**src/rtl/bht_update_queue.sv**
```systemverilog
// bht_update_queue: buffers resolved branch outcomes and drains one per cycle into the BHT.
// Ports: clk_i/rst_ni (async active-low) clock and reset; flush_i drops all queued entries;
// debug_mode_i pops entries without issuing them; resolve_*_i carry NR_PORTS resolutions per cycle,
// port 0 oldest; resolve_ready_o says all ports may push; bht_update_o drives the BHT;
// ghr_o is the committed global history, newest outcome in bit 0.
// Define BHT_UPD_BYPASS_EN to forward the oldest valid port straight to the BHT when the queue is empty.
package riscv;
    localparam int unsigned VLEN = 64;
endpackage

package ariane_pkg;
    typedef struct packed {
        logic                   valid;
        logic [riscv::VLEN-1:0] pc;
        logic                   taken;
    } bht_update_t;
endpackage

module bht_update_queue #(
    parameter int unsigned DEPTH    = 8,
    parameter int unsigned NR_PORTS = 2,
    parameter int unsigned HIST_LEN = 10
) (
    input  logic                                 clk_i,
    input  logic                                 rst_ni,
    input  logic                                 flush_i,
    input  logic                                 debug_mode_i,
    input  logic [NR_PORTS-1:0]                  resolve_valid_i,
    input  logic [NR_PORTS-1:0][riscv::VLEN-1:0] resolve_pc_i,
    input  logic [NR_PORTS-1:0]                  resolve_taken_i,
    output logic                                 resolve_ready_o,
    output ariane_pkg::bht_update_t              bht_update_o,
    output logic [HIST_LEN-1:0]                  ghr_o
);
    localparam int unsigned AW = $clog2(DEPTH);
    localparam int unsigned CW = AW + 1;

    logic [riscv::VLEN-1:0]           pc_q [DEPTH];
    logic [DEPTH-1:0]                 taken_q;
    logic [AW-1:0]                    rd_ptr_q, wr_ptr_q;
    logic [CW-1:0]                    count_q, n_store;
    logic [HIST_LEN-1:0]              ghr_q;
    logic [NR_PORTS-1:0]              push, store;
    logic [NR_PORTS-1:0][AW-1:0]      slot;
    logic                             empty, pop, out_valid, out_taken, upd_valid;
    logic [riscv::VLEN-1:0]           out_pc;

    assign empty           = count_q == '0;
    assign pop             = !empty && !flush_i;
    assign resolve_ready_o = (DEPTH - 32'(count_q)) >= NR_PORTS;

`ifdef BHT_UPD_BYPASS_EN
    logic [NR_PORTS-1:0]    byp_sel;
    logic [riscv::VLEN-1:0] byp_pc;
    logic                   byp_taken, byp_hit;
    // isolate the lowest set bit: the oldest valid port
    assign byp_sel = resolve_valid_i & ~(resolve_valid_i - NR_PORTS'(1));
    assign byp_hit = empty && !flush_i && (|resolve_valid_i);
    always_comb begin
        byp_pc    = '0;
        byp_taken = 1'b0;
        for (int i = 0; i < NR_PORTS; i++) begin
            if (byp_sel[i]) begin
                byp_pc    = resolve_pc_i[i];
                byp_taken = resolve_taken_i[i];
            end
        end
    end
    assign push      = byp_hit ? resolve_valid_i & ~byp_sel : resolve_valid_i;
    assign out_valid = !flush_i && (!empty || byp_hit);
    assign out_pc    = empty ? byp_pc : pc_q[rd_ptr_q];
    assign out_taken = empty ? byp_taken : taken_q[rd_ptr_q];
`else
    assign push      = resolve_valid_i;
    assign out_valid = pop;
    assign out_pc    = pc_q[rd_ptr_q];
    assign out_taken = taken_q[rd_ptr_q];
`endif

    // invalid updates are driven as all-zero so nothing stale leaks to the BHT
    assign upd_valid          = out_valid && !debug_mode_i;
    assign bht_update_o.valid = upd_valid;
    assign bht_update_o.pc    = upd_valid ? out_pc : '0;
    assign bht_update_o.taken = upd_valid && out_taken;
    assign ghr_o              = ghr_q;

    // compact stored ports into consecutive slots starting at the write pointer
    always_comb begin
        n_store = '0;
        for (int i = 0; i < NR_PORTS; i++) begin
            store[i] = push[i] && resolve_ready_o && !flush_i;
            slot[i]  = wr_ptr_q + n_store[AW-1:0];
            n_store  = n_store + CW'(store[i]);
        end
    end

    always_ff @(posedge clk_i) begin
        for (int i = 0; i < NR_PORTS; i++) begin
            if (store[i]) begin
                pc_q[slot[i]]    <= resolve_pc_i[i];
                taken_q[slot[i]] <= resolve_taken_i[i];
            end
        end
    end

    always_ff @(posedge clk_i or negedge rst_ni) begin
        if (!rst_ni) begin
            count_q  <= '0;
            rd_ptr_q <= '0;
            wr_ptr_q <= '0;
        end else if (flush_i) begin
            count_q  <= '0;
            rd_ptr_q <= '0;
            wr_ptr_q <= '0;
        end else begin
            count_q  <= count_q + n_store - CW'(pop);
            rd_ptr_q <= rd_ptr_q + AW'(pop);
            wr_ptr_q <= wr_ptr_q + n_store[AW-1:0];
        end
    end

    always_ff @(posedge clk_i or negedge rst_ni) begin
        if (!rst_ni) ghr_q <= '0;
        else if (upd_valid) ghr_q <= {ghr_q[HIST_LEN-2:0], out_taken};
    end
endmodule
```
**config.mk**
```make
export PLATFORM = asap7
export DESIGN_NAME = bht_update_queue
export DESIGN_NICKNAME = d
export VERILOG_FILES = /design/src/rtl/bht_update_queue.sv
export SDC_FILE = /design/constraint.sdc
export NUM_CORES = 1
export LEC_CHECK = 0
export ABC_AREA = 1
export BUFFER_PORTS_ARGS = -buffer_cell BUFx2_ASAP7_75t_R
export CORE_ASPECT_RATIO = 0.75
export CORE_MARGIN = 1.2
export CORE_UTILIZATION = 49
export CORNER = TC
export DETAILED_ROUTE_END_ITERATION = 12
export HOLD_SLACK_MARGIN = 8.0
export PLACE_DENSITY = 0.68
export SLEW_MARGIN = 20
export SYNTH_ARGS = -nofsm -noshare
export SYNTH_HDL_FRONTEND = slang
export SYNTH_SLANG_ARGS = --single-unit
export TNS_END_PERCENT = 5
```
**constraint.sdc**
```tcl
# times in ps, capacitances in fF
create_clock -name clk_i -period 440 [get_ports clk_i]
set_input_delay 22 -clock clk_i [delete_from_list [all_inputs] [get_ports clk_i]]
set_output_delay 22 -clock clk_i [all_outputs]
set_load 2 [all_outputs]
```
==> results of run 1 <==
-- registers in the layout, summed over array words and instances (netlist names) --
signal    flops
rd_ptr_q      3
wr_ptr_q      3
taken_q       8
count_q       4
ghr_o        10
pc_q        512
-- logic make-up after synthesis --
logic type               Yosys count  synth area share (%)
other                              1              0.009885
adder cells (fa/ha/maj)            1               0.04613
flip-flops                       540                 35.98
AO/OA/AOI/OAI                   1525                 38.00
XOR/XNOR                           2               0.07249
buffers and inverters            608                 9.878
AND/OR/NAND/NOR                  803                 16.01
-- per-layer routing --
metal  track usage [%]  part of all wire (%)  vias up
M7                   0                     0        -
M6                   0                 0.065        0
M5               1.723                   2.2        4
M4               2.434                    14      263
M3               25.84                    46     2837
M2               33.88                    38    20296
M1                   -                     -    13622
-- critical path, stage by stage (launching register included) --
cell and delay [ps]:
DFFASRHQNx1 62, BUFx3 27, INVx3 12, NAND2x2 15, NAND2x2 15, AOI21x1 30
NOR2x1 27, NOR2x2 20, NOR2x2 16, OAI21x1 19, NOR2x2 27, BUFx3 25
BUFx6f 20, OR3x1 47, NAND2x1 14, BUFx2 20
-- final cells by class --
class	instances	area (µm²)	area share (%)
tie	20	0.8748	0.1666
tap	238	6.940	1.322
inverter	165	7.742	1.474
timing repair buffer	1188	97.58	18.58
clock inverter	7	0.8019	0.1527
clock buffer	45	11.87	2.260
sequential	540	159.2	30.32
multi-input combinational	2331	240.0	45.71
timing repair inverter	1	0.08748	0.01666
-- what timing repair did --
action                     in CTS  in global routing
setup buffers                   8                 12
hold endpoints to repair      560                131
gates resized for setup        10                 65
hold buffers                  735                118
cloned                          1                  4
pin swaps                       1                 56
setup endpoints to repair      65                143
-- layout by cell type (no fill, tap or decap), types with 2 or more instances in the layout --
cell type and n:
NOR2x1 225, BUFx12 2, BUFx4f 5, AND2x2 3, AO221x1 2, NAND2x1 345, OR2x2 2, INVx5 2
DFFASRHQNx1 20, INVx1 150, OAI22x1 128, BUFx10 13, BUFx24 9, AOI21x1 135, TIEHIx1 20, BUFx8 3
BUFx12f 6, BUFx6f 52, NOR2x2 6, AOI22x1 327, XOR2x2 2, OAI21x1 139, AND3x1 13, OA21x2 2
BUFx16f 32, NAND2x2 7, DFFHQNx1 520, AO21x1 791, BUFx2 1051, INVx3 8, INVx2 8, INVx6 3
AND3x4 2, BUFx3 60, OR3x1 198
-- metrics by stage --
| step | cell area (µm²) | TNS (ps) | util [%] | power, mW | setup WS [ps] |
|---|---|---|---|---|---|
| global route | 525.1 | -695.2 | 59.15 | 6.727 | -17.21 |
| global placement | 444.1 | 0 | 50.02 | 5.121 | 27.91 |
| CTS | 511.8 | -0.1495 | 57.64 | 6.450 | -0.1495 |
| detailed placement | 444.1 | 0 | 50.02 | 5.137 | 19.68 |
| finish | 525.1 | -48.36 | 59.15 | 6.544 | -7.223 |
| floorplan | 443.3 | 0 | - | 4.860 | 75.62 |
-- power by group through the flow --
stage          logic (mW)  registers (mW)  clock network, mW
6_report             2.61            2.83               1.11
3_3_place_gp         2.24            2.89                  0
5_1_grt              2.72            2.86               1.14
2_1_floorplan        2.01            2.85                  0
4_1_cts              2.52            2.83               1.10
3_5_place_dp         2.25            2.89                  0
-- final timing paths --
check / to / start / slack (ps)
hold reg to reg: pc_q[6][32] / pc_q[6][32] / 50
hold / removal: taken_q[2] / resolve_taken_i[0] / 12
setup / recovery: pc_q[4][15] / count_q[0] / -7
min in group asynchronous: ghr_o[6] / rst_ni / 18
setup reg to reg: pc_q[4][15] / count_q[0] / -7
max in group asynchronous: wr_ptr_q[0] / rst_ni / 378
==> qor.yml, run 1 <==
timing:
  fmax_ghz: 2.236
  finClkSkew_ps: 13.25
  slew_headroom_pct: 28.36
  min_period_over_period_pct: 101.6
  finalCriticalPeriod_ps: 447.2
  rsz0062_at_grt: "true"
  setup_ws_ps: -7.223
  slew_viol_final: 0
  worst_slew_pin_slew_ps: 229.3
  hold_viol: 0
  holdWs_ps: 12.20
  finalSetupViolCount: 19
finish:
  nFillCells: 4627
  antenna_cells: 0
  drive_gt1_share_pct: 29.79
  final_cell_count_no_fill: 4535
  final_nets: 4414
  synthToLayoutAreaGrowth_pct: 18.68
logic_synthesis:
  synth.top_cell.area_share_pct: 34.27
  postSynthCellCount: 3480
  seq_area_frac_synth_pct: 35.98
  synth.distinct_cells: 33
  synth.most_common_cell: "AO21x1"
  netlist_area_um2: 442.5
  ys_warn_count: 1
  ys_top_cells_by_area: "DFFHQNx1 34%, AO21x1 16%, AOI22x1 11%, NAND2x1 6.9%, BUFx2 5.7%"
  ys_ff_latch: 540
  yosys.area.top_type: "DFFHQNx1"
  avgSynthCellArea_um2: 0.1272
  synth_common_cells: "791 x AO21x1, 520 x DFFHQNx1, 348 x NAND2x1"
  ys.flop_type: "DFFHQNx1"
  async_reset_ff_share_pct: 3.704
power_and_ir_drop:
  p_sw_mw: 2.167
  leakage_nw: 519.4
  internal-power_mw: 4.376
  power.share.switching_pct: 33.12
  p_seq_share_pct: 43.3
  cellPowerDensity_nw_per_um2: 12460
  ir_drop_mv: 4.804
  combPwrFrac_pct: 39.8
  power_frac_clock_pct: 16.9
run:
  max_cap_violations: 0
global_routing:
  grt_pass1_vias: 32174
  grt_overflow: 0
  grt_max_degree: 133
  grt_pass1_wl_mm: 17.92
  grt_usage_pct: 13.14
die:
  fp.coreArea_um2: 887.8
  initial_core_util_pct: 49.84
  die_width_um: 37.10
  fp-row-count: 95
  dieHeight_um: 28.42
  die_area_um2: 1055
  ios: 213
drt:
  vias: 37022
  ant_nets: 0
  dr.pass1.iters: 4
  wl_per_cell_um: 2.697
  drt_iter0_drc: 569
  drcViolationCount: 0
  wl_m4_mm: 1.659
  m2Wirelength_mm: 4.622
  m3WireLength_mm: 5.672
  drt-total-wl_mm: 12.23
  vias_per_cell: 8.164
setup_path:
  critPathMaxFanout: 26
  worstSetupPathType: "reg -> reg"
  critPathRequiredTime_ps: 530
  setup.worst_path.start_class: "register"
  rr_worst_depth: 15
  cp-end-kind: "register"
  critical_path_arrival_ps: 537
min_path:
  whs_path_depth: 6
  hp-class: "in -> reg"
clocking:
  clkLatencyLatePin_ps: 107
  clock_path_buffers: 3
  path_clk_slew_ps: 20
  htree_levels: 1
  clock-root-buffer: "BUFx8"
  tritoncts: "done"
  cts_buffers: 30
  cts_num_sinks: 540
placement:
  place.gp.congestion: 0.5605
  numPortBuffers: 212
  place_inst: 3605
  dp_hpwl_mm: 6.761
run_status:
  outcome: "finished, violations left"
  violations: "setup timing"
Note: power is estimated with default switching activity, not from simulation.
==> run 2, diff against run 1 <==
--- a/config.mk
+++ b/config.mk
@@ -14,6 +14,7 @@
 export DETAILED_ROUTE_END_ITERATION = 12
 export HOLD_SLACK_MARGIN = 8.0
 export PLACE_DENSITY = 0.68
+export REMOVE_ABC_BUFFERS = 1
 export SLEW_MARGIN = 20
 export SYNTH_ARGS = -nofsm -noshare
 export SYNTH_HDL_FRONTEND = slang
==> qor.yml, run 2 (synthesis results as in run 1) <==
finish:
  final_nets: 4437  # +0.52%
  final_common_cell: "BUFx2"
  seq_area_um2: 159.2  # unchanged
  antenna_cells: 0  # unchanged
  drive_gt1_share_pct: 30.19  # +0.41 points
  layout_common_cells: "1103 x BUFx2, 791 x AO21x1, 520 x DFFHQNx1"
  final_core_util_pct: 59.02  # -0.13 points
  final_cell_count_no_fill: 4560  # +0.55%
  largest_reg_flops: 512  # unchanged
  synthToLayoutAreaGrowth_pct: 18.42
  nFillCells: 4497  # -2.8%
  stdcell_area_um2: 524.0  # -0.22%
  multi_input_area_um2: 240.0  # unchanged
run_status:
  violations: "slew limit, setup timing"
  outcome: "finished, violations left"
setup_path:
  cp-end-kind: "register"
  setup.worst_path.start_class: "register"
  r2r-start: "count_q[1]"
  worstSetupPathType: "reg -> reg"
  reg2reg_slack_ps: -68  # -61 ps
  r2r_end: "pc_q[5][49]"
  crit_family: "buffers and inverters"
  critical_path_arrival_ps: 599  # +62 ps
  critPathRequiredTime_ps: 531  # about the same
  path_buf_inv: 5  # unchanged
  path_cells: "BUFx3, BUFx3, AOI22x1, OAI21x1, NOR2x2, AND3x1, BUFx24, AOI22x1, BUFx2, NAND2x1, BUFx2"
  rr_worst_depth: 11  # -4
  worst_path_max_delay_cell: "DFFASRHQNx1"
  slowest_delay_ps: 65  # +3 ps
  critPathLaunch: "count_q[1]"
  critPathMaxFanout: 88  # +240%
placement:
  postPlaceCellArea_um2: 443.2  # -0.21%
  place_inst: 3593  # -0.33%
  place.gp.congestion: 0.5684  # +1.4%
  dp_hpwl_mm: 6.486  # -4.1%
  numPortBuffers: 212  # unchanged
timing:
  slew_headroom_pct: -16.46  # -45 points
  worst_slew_pin_slew_ps: 372.7  # +143.4 ps
  min_period_over_period_pct: 115.5  # +14 points
  slew_viol_final: 30  # +30
  setup_ws_ps: -68.20  # -60.98 ps
  finalSetupViolCount: 38  # +19
  fmax_ghz: 1.968  # -12%
  rsz0062_at_grt: "true"
  finClkSkew_ps: 11.62  # -1.631 ps
  finalCriticalPeriod_ps: 508.2  # +60.98 ps
  hold_viol: 0  # unchanged
min_path:
  whs_path_depth: 6  # unchanged
  hp-class: "in -> reg"
  hold_start: "resolve_pc_i[83]"
  min_to: "pc_q[2][19]"
die:
  fp-row-count: 95  # unchanged
  die_width_um: 37.10  # unchanged
  ios: 213  # unchanged
  fp.coreArea_um2: 887.8  # unchanged
  initial_core_util_pct: 49.84  # unchanged
  die_area_um2: 1055  # unchanged
  dieHeight_um: 28.42  # unchanged
drt:
  vias_per_cell: 8.153  # -0.13%
  vias: 37177  # +0.42%
  drt_iter0_drc: 666  # +17%
  dr.pass1.iters: 4  # unchanged
  drcViolationCount: 0  # unchanged
  wl_per_cell_um: 2.691  # -0.22%
  ant_nets: 0  # unchanged
  drt-total-wl_mm: 12.27  # +0.33%
clocking:
  tritoncts: "done"
  cts_num_sinks: 540  # unchanged
  path_clk_slew_ps: 19  # about the same
  htree_levels: 1  # unchanged
  clock-root-buffer: "BUFx8"
  clkLatencyLatePin_ps: 104  # -3 ps
  cts_buffers: 29  # -3.3%
  clock_path_buffers: 3  # unchanged
power_and_ir_drop:
  totalPowerFinal_mw: 6.527  # -0.25%
  leakage_nw: 513.5  # -1.1%
  cellPowerDensity_nw_per_um2: 12460  # about the same
  ir_drop_mv: 5.741  # +20%
global_routing:
  grt_pass1_vias: 32419  # +0.76%
  grt_max_degree: 132  # -0.75%
  grt_usage_pct: 13.29  # +0.15 points
  grt_pass1_wl_mm: 18.14  # +1.2%
  grt_overflow: 0  # unchanged
run:
  max_cap_violations: 0  # unchanged
run 2: changes by cell type in the layout (fill, tap and decap cells not counted), sizes merged:
| cell | delta |
|---|---|
| BUF | +21 |
| INV | +5 |
| CKINVDC | -1 |
run 2: cell type report:
cell class	count	area share, %
well taps	238	1.324
clock inverters	10	0.1447
clock buffers	43	2.073
multi-input cells	2331	45.81
flip-flops and latches	540	30.38
inverters	165	1.458
repair inverters	2	0.02226
repair buffers	1211	18.62
tie cells	20	0.1669
run 2: worst min-delay path, stage by stage:
cell and delay (ps):
BUFx2 15, BUFx2 17, BUFx2 18, BUFx2 30, AOI22x1 15, OAI21x1 9
run 2: worst max path at each step:
stage	end	slack (ps)	cells after the start
final	pc_q[5][49]	-68	11
after global routing	pc_q[5][26]	-53	11
after CTS	bht_update_o[60]	0.9	6
after detailed placement	pc_q[4][60]	30	12
after global placement	pc_q[4][49]	31	12
after floorplan	rd_ptr_q[1]	-1741	5
run 2: power breakdown:
group | total (mW) | switching [mW] | internal, mW
clock network | 1.05 | 0.531 | 0.521
registers | 2.83 | 0.348 | 2.49
logic | 2.64 | 1.30 | 1.34
total | 6.53 | 2.18 | 4.35
run 2: layer usage:
layer	up-vias	GRT usage [%]	routed length, µm
M7	-	0.01598	0
M6	0	0.02291	2
M5	2	1.868	268
M4	289	2.369	1521
M3	2869	27.66	5985
M2	20347	32.42	4494
M1	13670	-	-
run 2: stage by stage:
stage	worst slack (ps)	setup TNS, ps	hold slack (ps)
2_1_floorplan	-1741	-297531	0.8373
3_3_place_gp	30.97	0	37.75
3_5_place_dp	29.53	0	38.54
4_1_cts	0.8578	0	-47.80
5_1_grt	-52.74	-1187	8.397
6_report	-68.20	-1155	10.78
run 2: what timing repair did:
| item | in CTS | in global routing |
|---|---|---|
| endpoints found under the hold margin | 560 | 170 |
| pin swaps | 5 | 23 |
| setup buffers | 8 | 11 |
| cloned | 2 | 2 |
| hold buffers | 732 | 159 |
| resized for setup | 7 | 36 |
| endpoints found under the setup margin | 63 | 139 |
==> run 3, diff against run 2 <==
--- a/config.mk
+++ b/config.mk
@@ -6,7 +6,9 @@
 export NUM_CORES = 1
 export LEC_CHECK = 0
 export ABC_AREA = 1
+export ABC_CLOCK_PERIOD_IN_PS = 490
 export BUFFER_PORTS_ARGS = -buffer_cell BUFx2_ASAP7_75t_R
+export CAP_MARGIN = 20
 export CORE_ASPECT_RATIO = 0.75
 export CORE_MARGIN = 1.2
 export CORE_UTILIZATION = 49
==> constraint.sdc (replaced) <==
# times in ps, capacitances in fF
create_clock -name clk_i -period 490 [get_ports clk_i]
set_input_delay 24.5 -clock clk_i [delete_from_list [all_inputs] [get_ports clk_i]]
set_output_delay 24.5 -clock clk_i [all_outputs]
set_load 2 [all_outputs]
==> qor.yml, run 3 (synthesis results as in run 1) <==
setup_path:
  worstSetupPathType: "reg -> out"
  critical_path_arrival_ps: 458  # -141 ps
  path_buf_inv: 3  # -2
  slowest_delay_ps: 75  # +10 ps
  setup.worst_path.start_class: "register"
  rr_worst_depth: 15  # +4
  critPathRequiredTime_ps: 466  # -66 ps
  worst_path_max_delay_cell: "DFFASRHQNx1"
  worst-path-stages: 7  # -4
  crit_family: "buffers and inverters"
  critPathMaxFanout: 67  # -24%
  cp-end-kind: "output port"
  path_cells: "BUFx3, BUFx6f, AO21x1, AO21x1, AO21x1, AOI21x1, BUFx2"
  crit_path_frequent_cell: "AO21x1"
timing:
  holdWs_ps: 8.190  # -2.589 ps
  fmax_ghz: 2.071
  slew_headroom_pct: 27.77  # +44 points
  finalCriticalPeriod_ps: 482.9
  min_period_over_period_pct: 98.56
  slew_viol_final: 0  # -100%
  hold_viol: 0  # unchanged
  finalSetupViolCount: 0  # -100%
  setup_ws_ps: 7.063  # +75.27 ps
  finClkSkew_ps: 13.70  # +2.088 ps
  worst_slew_pin_slew_ps: 231.1  # -141.5 ps
finish:
  drive_gt1_share_pct: 29.70  # -0.49 points
  nFillCells: 4619  # +2.7%
  final_nets: 4414  # -0.52%
  largest_reg_flops: 512  # unchanged
  synthToLayoutAreaGrowth_pct: 17.45
  final_common_cell: "BUFx2"
  layout_common_cells: "1113 x BUFx2, 791 x AO21x1, 520 x DFFHQNx1"
  antenna_cells: 0  # unchanged
  final_core_util_pct: 58.54  # -0.48 points
clocking:
  clock_path_buffers: 3  # unchanged
  path_clk_slew_ps: 27  # +9 ps
  cts_num_sinks: 540  # unchanged
  clock-root-buffer: "BUFx8"
  tritoncts: "done"
  cts_buffers: 29  # unchanged
  htree_levels: 1  # unchanged
  clkLatencyLatePin_ps: 107  # +3 ps
placement:
  dpl_worst_slack_ps: 67.50  # +37.97 ps
  numPortBuffers: 212  # unchanged
  place.gp.congestion: 0.5473  # -3.7%
  dp_hpwl_mm: 6.395  # -1.4%
run:
  max_cap_violations: 0  # unchanged
die:
  die_area_um2: 1055  # unchanged
  fp.coreArea_um2: 887.8  # unchanged
  ios: 213  # unchanged
  initial_core_util_pct: 49.84  # unchanged
  fp-row-count: 95  # unchanged
  dieHeight_um: 28.42  # unchanged
  die_width_um: 37.10  # unchanged
global_routing:
  grt_overflow: 0  # unchanged
  grt_max_degree: 101  # -23%
  grt_usage_pct: 13.13  # -0.16 points
  grt_pass1_vias: 31951  # -1.4%
  grt_pass1_wl_mm: 17.87  # -1.5%
power_and_ir_drop:
  cellPowerDensity_nw_per_um2: 11310  # -9.2%
  leakage_nw: 499.1  # -2.8%
  ir_drop_mv: 4.748  # -17%
min_path:
  whs_path_depth: 6  # unchanged
  hp-class: "in -> reg"
drt:
  drt_iter0_drc: 670  # +0.60%
  vias: 36727  # -1.2%
  drcViolationCount: 0  # unchanged
  dr.pass1.iters: 4  # unchanged
  wl_per_cell_um: 2.664  # -1.0%
  vias_per_cell: 8.095  # -0.71%
  drt-total-wl_mm: 12.09  # -1.5%
  ant_nets: 0  # unchanged
run_status:
  outcome: "complete, no violations"
run 3: cell types whose count changed in the layout (fill, tap and decap cells not counted), moves of 4 or more:
cell     previous run  this run
BUFx16f            31        26
BUFx2            1103      1113
BUFx3              40        27
BUFx4f             10         4
BUFx6f             44        34
INVx3              12         6
INVx5               2         6
NAND2x1           344       348
NAND2x2             8         4
run 3: worst paths after layout:
path	from	slack [ps]	to
setup / recovery	rd_ptr_q[0]	7	bht_update_o[64]
hold / removal	resolve_pc_i[84]	8	pc_q[5][20]
setup reg to reg	count_q[1]	12	pc_q[5][7]
hold reg to reg	pc_q[6][11]	51	pc_q[6][11]
max in group asynchronous	rst_ni	432	count_q[0]
min in group asynchronous	rst_ni	24	ghr_o[0]
run 3: metal layers:
layer	GRT usage (%)	up-vias	routed length (µm)
M1	-	13624	-
M2	32.35	20125	4467
M3	27.10	2726	5849
M4	2.372	252	1496
M5	1.765	0	275
M6	0	0	0
M7	0	-	0
run 3: final cells by class:
class                           instances  area, µm²  share of cell area [%]
Multi-Input combinational cell       2331      239.5                   46.09
Sequential cell                       540      159.2                   30.64
Timing Repair Buffer                 1190      92.31                   17.76
Clock buffer                           38      11.14                   2.143
Inverter                              165      7.611                   1.464
Tap cell                              238      6.940                   1.335
Clock inverter                         15      2.100                  0.4040
Tie cell                               20     0.8748                  0.1683
run 3: repair_timing:
item | CTS | global route
hold buffers | 730 | 171
setup endpoints to repair | 35 | 46
cloned | 0 | 0
endpoints found under the hold margin | 559 | 164
pin swaps | 0 | 0
gates resized for setup | 1 | 7
setup buffers | 1 | 4
run 3: worst reg2reg max path, delay by kind of cell, from the launching register on:
kind / cells / stage delay (ps)
compound gates: 2 / 80
buf+inv: 6 / 146
flops: 1 / 64
simple gates: 7 / 169
run 3: power by group:
| part | leakage [nW] | switching [mW] | internal [mW] |
|---|---|---|---|
| logic | 360 | 1.14 | 1.19 |
| clock network | 19.3 | 0.502 | 0.502 |
| registers | 119 | 0.313 | 2.23 |
| total | 499 | 1.95 | 3.92 |
run 3: per-stage QoR:
step                      total power [mW]  TNS [ps]  std cells  cell area (µm²)
after detailed placement             4.588         0       3577            439.7
after CTS                            5.797         0       4361            506.3
after global routing                 6.046    -32.02       4537            519.7
after floorplan                      4.347   -268194       3056            407.0
final                                5.876         0       4537            519.7
after global placement               4.575         0       3577            439.7
